`config.mk`:
```
export PLATFORM = ihp-sg13g2
export DESIGN_NAME = iir_inverse_n
export DESIGN_NICKNAME = d
export VERILOG_FILES = /design/src/rtl/fir_pkg.sv /design/src/rtl/sample_history.sv /design/src/rtl/iir_inverse_n.sv
export SDC_FILE = /design/constraint.sdc
export NUM_CORES = 2
export LEC_CHECK = 0
export ABC_AREA = 1
export BUFFER_PORTS_ARGS = -buffer_cell sg13g2_buf_2
export CAP_MARGIN = 15
export CELL_PAD_IN_SITES_DETAIL_PLACEMENT = 2
export CELL_PAD_IN_SITES_GLOBAL_PLACEMENT = 2
export CORE_MARGIN = 20
export CORE_UTILIZATION = 41
export CTS_BUF_LIST = sg13g2_buf_4 sg13g2_buf_8
export CTS_CLUSTER_DIAMETER = 60
export DETAILED_ROUTE_END_ITERATION = 8
export GPL_TIMING_DRIVEN = 0
export PLACE_DENSITY_LB_ADDON = 0.15
export SYNTH_ARGS = -nofsm -noshare
export SYNTH_HDL_FRONTEND = slang
export SYNTH_SLANG_ARGS = --single-unit
```
`constraint.sdc`:
```
create_clock -name clk -period 9.6 [get_ports clk]
set_input_delay 0.96 -clock clk [delete_from_list [all_inputs] [get_ports clk]]
set_output_delay 0.96 -clock clk [all_outputs]
set_load 0.005 [all_outputs]
```
`src/rtl/fir_pkg.sv`:
```
// Shared types and constants for the N-bit FIR filter and its recursive inverse.
package fir_pkg;

    localparam int DEF_N      = 32;
    localparam int DEF_DELAYS = 3;

    typedef enum logic [1:0] {
        IDLE = 2'd0,
        MAC  = 2'd1,
        OUT  = 2'd2
    } state_t;

    // The tap counter has to reach DELAYS itself, not just DELAYS-1
    function automatic int tap_cnt_w(input int delays);
        return $clog2(delays + 1);
    endfunction

endpackage

```
`src/rtl/sample_history.sv`:
```
// Shift register of past reconstructed samples; hist slot i holds x[n-1-i].
module sample_history
    import fir_pkg::*;
#(
    parameter int N      = DEF_N,
    parameter int DELAYS = DEF_DELAYS
) (
    input  logic                  clk,
    input  logic                  rst,
    input  logic                  shift,
    input  logic [N-1:0]          din,
    output logic [DELAYS*N-1:0]   hist
);

    logic [N-1:0] hist_r [DELAYS];

    // History shift on strobe, cleared by reset
    always_ff @(posedge clk or posedge rst) begin
        if (rst) begin
            for (int i = 0; i < DELAYS; i++) begin
                hist_r[i] <= {N{1'b0}};
            end
        end else if (shift) begin
            hist_r[0] <= din;
            for (int i = 1; i < DELAYS; i++) begin
                hist_r[i] <= hist_r[i-1];
            end
        end else begin
            for (int i = 0; i < DELAYS; i++) begin
                hist_r[i] <= hist_r[i];
            end
        end
    end

    for (genvar g = 0; g < DELAYS; g++) begin : g_flat
        assign hist[g*N +: N] = hist_r[g];
    end

endmodule

```
`src/rtl/iir_inverse_n.sv`:
```
// Recursive inverse of the monic N-bit FIR: x[n] = y[n] - sum b[k]*x[n-k], mod 2^N.
// Optional macro IIR_INVERSE_TRACE_EN adds a simulation-only print of each (y, x) pair.
module iir_inverse_n
    import fir_pkg::*;
#(
    parameter int DELAYS = DEF_DELAYS,
    parameter int N      = DEF_N
) (
    input  logic                    clk,
    input  logic                    rst,
    input  logic                    ena,
    input  logic [N-1:0]            y_in,
    input  logic                    y_valid,
    output logic                    y_ready,
    input  logic [(DELAYS+1)*N-1:0] b,
    output logic [N-1:0]            x_out,
    output logic                    x_valid
);

    localparam int KW = tap_cnt_w(DELAYS);
    localparam logic [KW-1:0] K_ZERO = KW'(0);
    localparam logic [KW-1:0] K_ONE  = KW'(1);
    localparam logic [KW-1:0] K_LAST = KW'(DELAYS);

    state_t          state_r, state_s;
    logic [KW-1:0]   k_r, k_s;
    logic [N-1:0]    acc_r, acc_s;
    logic [N-1:0]    x_out_s;
    logic            x_valid_s;
    logic            shift_s;

    logic [DELAYS*N-1:0] hist_flat_s;
    logic [N-1:0]        b_tap_s    [DELAYS+1];
    logic [N-1:0]        hist_tap_s [DELAYS];
    logic [KW-1:0]       hist_idx_s;
    logic [2*N-1:0]      prod_s;
    logic [N-1:0]        acc_next_s;

    for (genvar g = 0; g <= DELAYS; g++) begin : g_btap
        assign b_tap_s[g] = b[g*N +: N];
    end
    for (genvar g = 0; g < DELAYS; g++) begin : g_htap
        assign hist_tap_s[g] = hist_flat_s[g*N +: N];
    end

    sample_history #(
        .N      (N),
        .DELAYS (DELAYS)
    ) u_hist (
        .clk   (clk),
        .rst   (rst),
        .shift (shift_s && ena),
        .din   (acc_next_s),
        .hist  (hist_flat_s)
    );

    assign y_ready = (state_r == IDLE) && ena;

    // Single shared multiplier; only the low N bits matter since arithmetic wraps mod 2^N
    always_comb begin
        if (k_r == K_ZERO) begin
            hist_idx_s = K_ZERO;
        end else begin
            hist_idx_s = k_r - K_ONE;
        end
        prod_s     = b_tap_s[k_r] * hist_tap_s[hist_idx_s];
        acc_next_s = acc_r - prod_s[N-1:0];
    end

    // Next-state and datapath update decode
    always_comb begin
        state_s   = state_r;
        k_s       = k_r;
        acc_s     = acc_r;
        x_out_s   = x_out;
        x_valid_s = x_valid;
        shift_s   = 1'b0;
        case (state_r)
            IDLE: begin
                if (y_valid) begin
                    acc_s   = y_in;
                    k_s     = K_ONE;
                    state_s = MAC;
                end else begin
                    state_s = IDLE;
                end
            end
            MAC: begin
                acc_s = acc_next_s;
                if (k_r == K_LAST) begin
                    x_out_s   = acc_next_s;
                    x_valid_s = 1'b1;
                    shift_s   = 1'b1;
                    k_s       = K_ZERO;
                    state_s   = OUT;
                end else begin
                    k_s = k_r + K_ONE;
                end
            end
            OUT: begin
                x_valid_s = 1'b0;
                state_s   = IDLE;
            end
            default: begin
                state_s   = IDLE;
                k_s       = K_ZERO;
                x_valid_s = 1'b0;
            end
        endcase
    end

    // State and output registers; ena low freezes everything, including a pending strobe
    always_ff @(posedge clk or posedge rst) begin
        if (rst) begin
            state_r <= IDLE;
            k_r     <= K_ZERO;
            acc_r   <= {N{1'b0}};
            x_out   <= {N{1'b0}};
            x_valid <= 1'b0;
        end else if (ena) begin
            state_r <= state_s;
            k_r     <= k_s;
            acc_r   <= acc_s;
            x_out   <= x_out_s;
            x_valid <= x_valid_s;
        end else begin
            state_r <= state_r;
            k_r     <= k_r;
            acc_r   <= acc_r;
            x_out   <= x_out;
            x_valid <= x_valid;
        end
    end

`ifdef IIR_INVERSE_TRACE_EN
    logic [N-1:0] y_in_latched;
    logic         trace_seen_r;

    task print_io();
        $display("%d,%d", $signed(y_in_latched), $signed(x_out));
    endtask

    always_ff @(posedge clk or posedge rst) begin
        if (rst) begin
            y_in_latched <= {N{1'b0}};
        end else if (y_ready && y_valid) begin
            y_in_latched <= y_in;
        end else begin
            y_in_latched <= y_in_latched;
        end
    end

    // Print once per strobe, even when ena stretches it
    always @(negedge clk) begin
        if (x_valid && !trace_seen_r) begin
            print_io();
        end
        trace_seen_r <= x_valid;
    end
`endif

endmodule

```
==> summary.md <==
| Metric | Value |
|---|---|
| Post-route insts no fill | 4947 |
| Ratio of cells with drive above 1 in the final layout | a little over a tenth |
| Crit-path slowest cell | buf_1 |
| H-tree levels | 5 |
| # nets final | ~5100 |
| Slew headroom | between 70% and 80% |
| Final Hold Violating Endpoints | 0 |
| Syn_area_per_cell | 10.90 um2 |
| Final core area utilization | between 40 and 50% |
| Startpoint types | register |
| GRT Total Usage | 15.27% |
| Placer's final routability congestion estimate | 0.5647 |
| Post-CTS setup buffer count | 0 |
| Core area | between 100000 and 150000 um2 |
| 1st-pass router iterations | 4 |
| CP required | 9.82 ns |
| Syn Std Cell Area | roughly 50000 um2 |
| Vias per inst | between 6 and 7 |
| Die height | roughly 390 um |
| Sink Count | roughly 130 |
| Area delta synth->final | 8.406% |
| Slowest stage delay, CP | roughly 0.36 ns |
| Clk Latency, worst-skew pair | approximately 0.34 ns |
| Max Root-Sink Buffers | 3 |
| RSZ-0062 raised after global routing | no |
| Synth Net Count | ~4700 |
| Pins over their fanout limit | 1 |
| Worst-Margin Slew | around 0.56 ns |
| Worst path bufs/invs | 17 |
| Via count | roughly 30000 |
| WP data arrival | between 7 and 8 ns |
| Antenna violations before repair | 2 |
| CP max FO | 8 |
| Initial Utilization | between 40% and 50% |
| Sequential-to-total area share from yosys stat | a little over an eighth |
| Post-CTS Resized | 0 |
| Row count | 91 |
| Io pins | slightly below 200 |
| Final Critical Period | between 7 and 8 ns |
| Max-cap violation count | 0 |
| CTS Buf Count | 49 |
| Most used cell, CP | xor2_1 |
| Pins Over Slew Limit | 0 |
| Fmax | roughly 130 MHz |
| Tap cells | 0 |
| Total die area | 149900 um2 |
| Synth Register Bits | ~130 |
| WL final | roughly 180000 um |
| Root Buffer | buf_8 |
| Storage cell area | about 6500 um2 |
| CP delay by family, top | buffers and inverters |
| Setup-failing EPs final | 0 |
| Yosys warns | 1 |
| WHS | 0.3033 ns |
| First-pass GRT wire length | roughly 250000 um |
| GRT overflow | 0 |
| Status | finished with violations |
| IO buf count | a little under 200 |
| Fillers | ~8800 |
| Vias in the first global route | 31200 |
| Crit Path Class | reg2reg |
| CTS tree | done |
| Aggregate negative setup slack | 0 ns |
| Netlist cell types | 34 |
| Final Cycle Share | between 80% and 90% |
| Post-synthesis instance total | ~4500 |
| Failing checks | max-fanout violations |
| DP Wirelength | ~160000 um |
| Wirelength per Cell | between 30 and 40 um |
| Clock transition at the registers of the reported paths | around 0.03 ns |
| DR DRC count | 0 |
| CTS Hold Bufs | 0 |
| Routed Antenna Nets | 0 |
| Setup crit end kind | register |
| Number of inserted diodes | 0 |
| Min-delay worst type | reg2reg |
| Initial DRC Count | ~1600 |
| Placed cells | 4893 |
| Multi-input gate area | between 30000 and 40000 um2 |
| Largest net degree at the start of global routing | 17 |
| Die W | just under 400 um |
| Setup Skew | 0.01772 ns |
synth_stat cells (all sizes together):
cell type  number  area, um2
a22oi          47      509.9
a21o          138       1753
nand4           2      21.77
nand3b         11      139.7
buf           230       3010
and2          109      988.8
xor2          520       7548
a21oi         277       2584
nand3         221       2005
mux2            3      54.43
o21ai         217       1969
nor3           16      145.2
nor2b         154       1415
nand2         807       6089
nor2          663       4906
a221oi         19      275.8
and3            1      12.70
dfrbpq        133       6516
nand2b        166       1560
or2             9      81.65
inv           412       2335
xnor2         378       5487
routing by layer:
metal | up-vias | routed length (um) | track usage [%] | share of wire, %
Metal5 | - | 263 | 0 | 0.15
Metal4 | 29 | 8696 | 0.9676 | 4.8
Metal3 | 868 | 81370 | 25.41 | 45
Metal2 | 14400 | 89420 | 35.76 | 50
Metal1 | 15060 | - | - | -
cells in the final DEF (no fill, tap or decap):
cell type and count:
nand2_1 743, nor2_1 637, xor2_1 520, inv_1 392, xnor2_1 378, a21oi_1 264, buf_1 255, buf_2 241
nand3_1 221, o21ai_1 217, nand2b_1 156, nor2b_1 149, a21o_1 138, dfrbpq_1 133, and2_1 109, buf_8 89
nand2_2 64, buf_4 47, a22oi_1 47, nor2_2 26, a221oi_1 19, nor3_1 16, inv_2 16, a21oi_2 13
nand3b_1 11, nand2b_2 10, or2_1 9, buf_16 7, inv_4 7, nor2b_2 5, mux2_1 3, inv_8 2
nand4_1 2, and3_1 1
worst register-to-register path: cells and delay by family (launching register included):
family | cells | stage delay [ns]
compound gates | 2 | 0.32
xor+xnor | 13 | 2.21
simple gates | 17 | 2.22
flops | 1 | 0.21
buf+inv | 17 | 2.67
layout make-up:
cell class / instances / area share (%)
flip-flops and latches: 133 / 12.16
repair buffers: 360 / 5.545
plain buffers: 230 / 5.620
multi-input cells: 3758 / 70.10
clock buffers: 49 / 2.158
inverters: 412 / 4.360
clock inverters: 5 / 0.05081
state kept, by name, indices dropped and copies added, names as in the netlist:
| name | count |
|---|---|
| u_hist.hist | 96 |
| acc_r | 32 |
| k_r | 2 |
| state_r | 2 |
| x_valid | 1 |
path summary, 6_finish.rpt:
check	from	end	slack, ns	depth (start not counted)
max	k_r[1]	acc_r[31]	1.86	49
min	u_hist.hist[86]	u_hist.hist[86]	0.30	2
max reg2reg	k_r[1]	acc_r[31]	1.86	49
min reg2reg	u_hist.hist[86]	u_hist.hist[86]	0.30	2
max in group asynchronous	rst	acc_r[18]	7.73	4
min in group asynchronous	rst	acc_r[14]	1.27	3
metrics by stage:
step,setup slack [ns],instance area (um2)
floorplan,4.907,49410
global placement,3.076,51200
detailed placement,1.804,52380
CTS,1.650,53560
global route,1.011,53560
finish,1.862,53560
cells by family after synthesis:
logic type             synth area share, %
multiplexers                        0.1102
AND/OR/NAND/NOR                      35.15
XOR/XNOR                             26.38
buffers and inverters                10.82
flip-flops                           13.19
AO/OA/AOI/OAI                        14.35
Power is left out: the tool's default activity adds up to more than one toggle a clock period on the data nets, which glitch-free logic cannot reach.
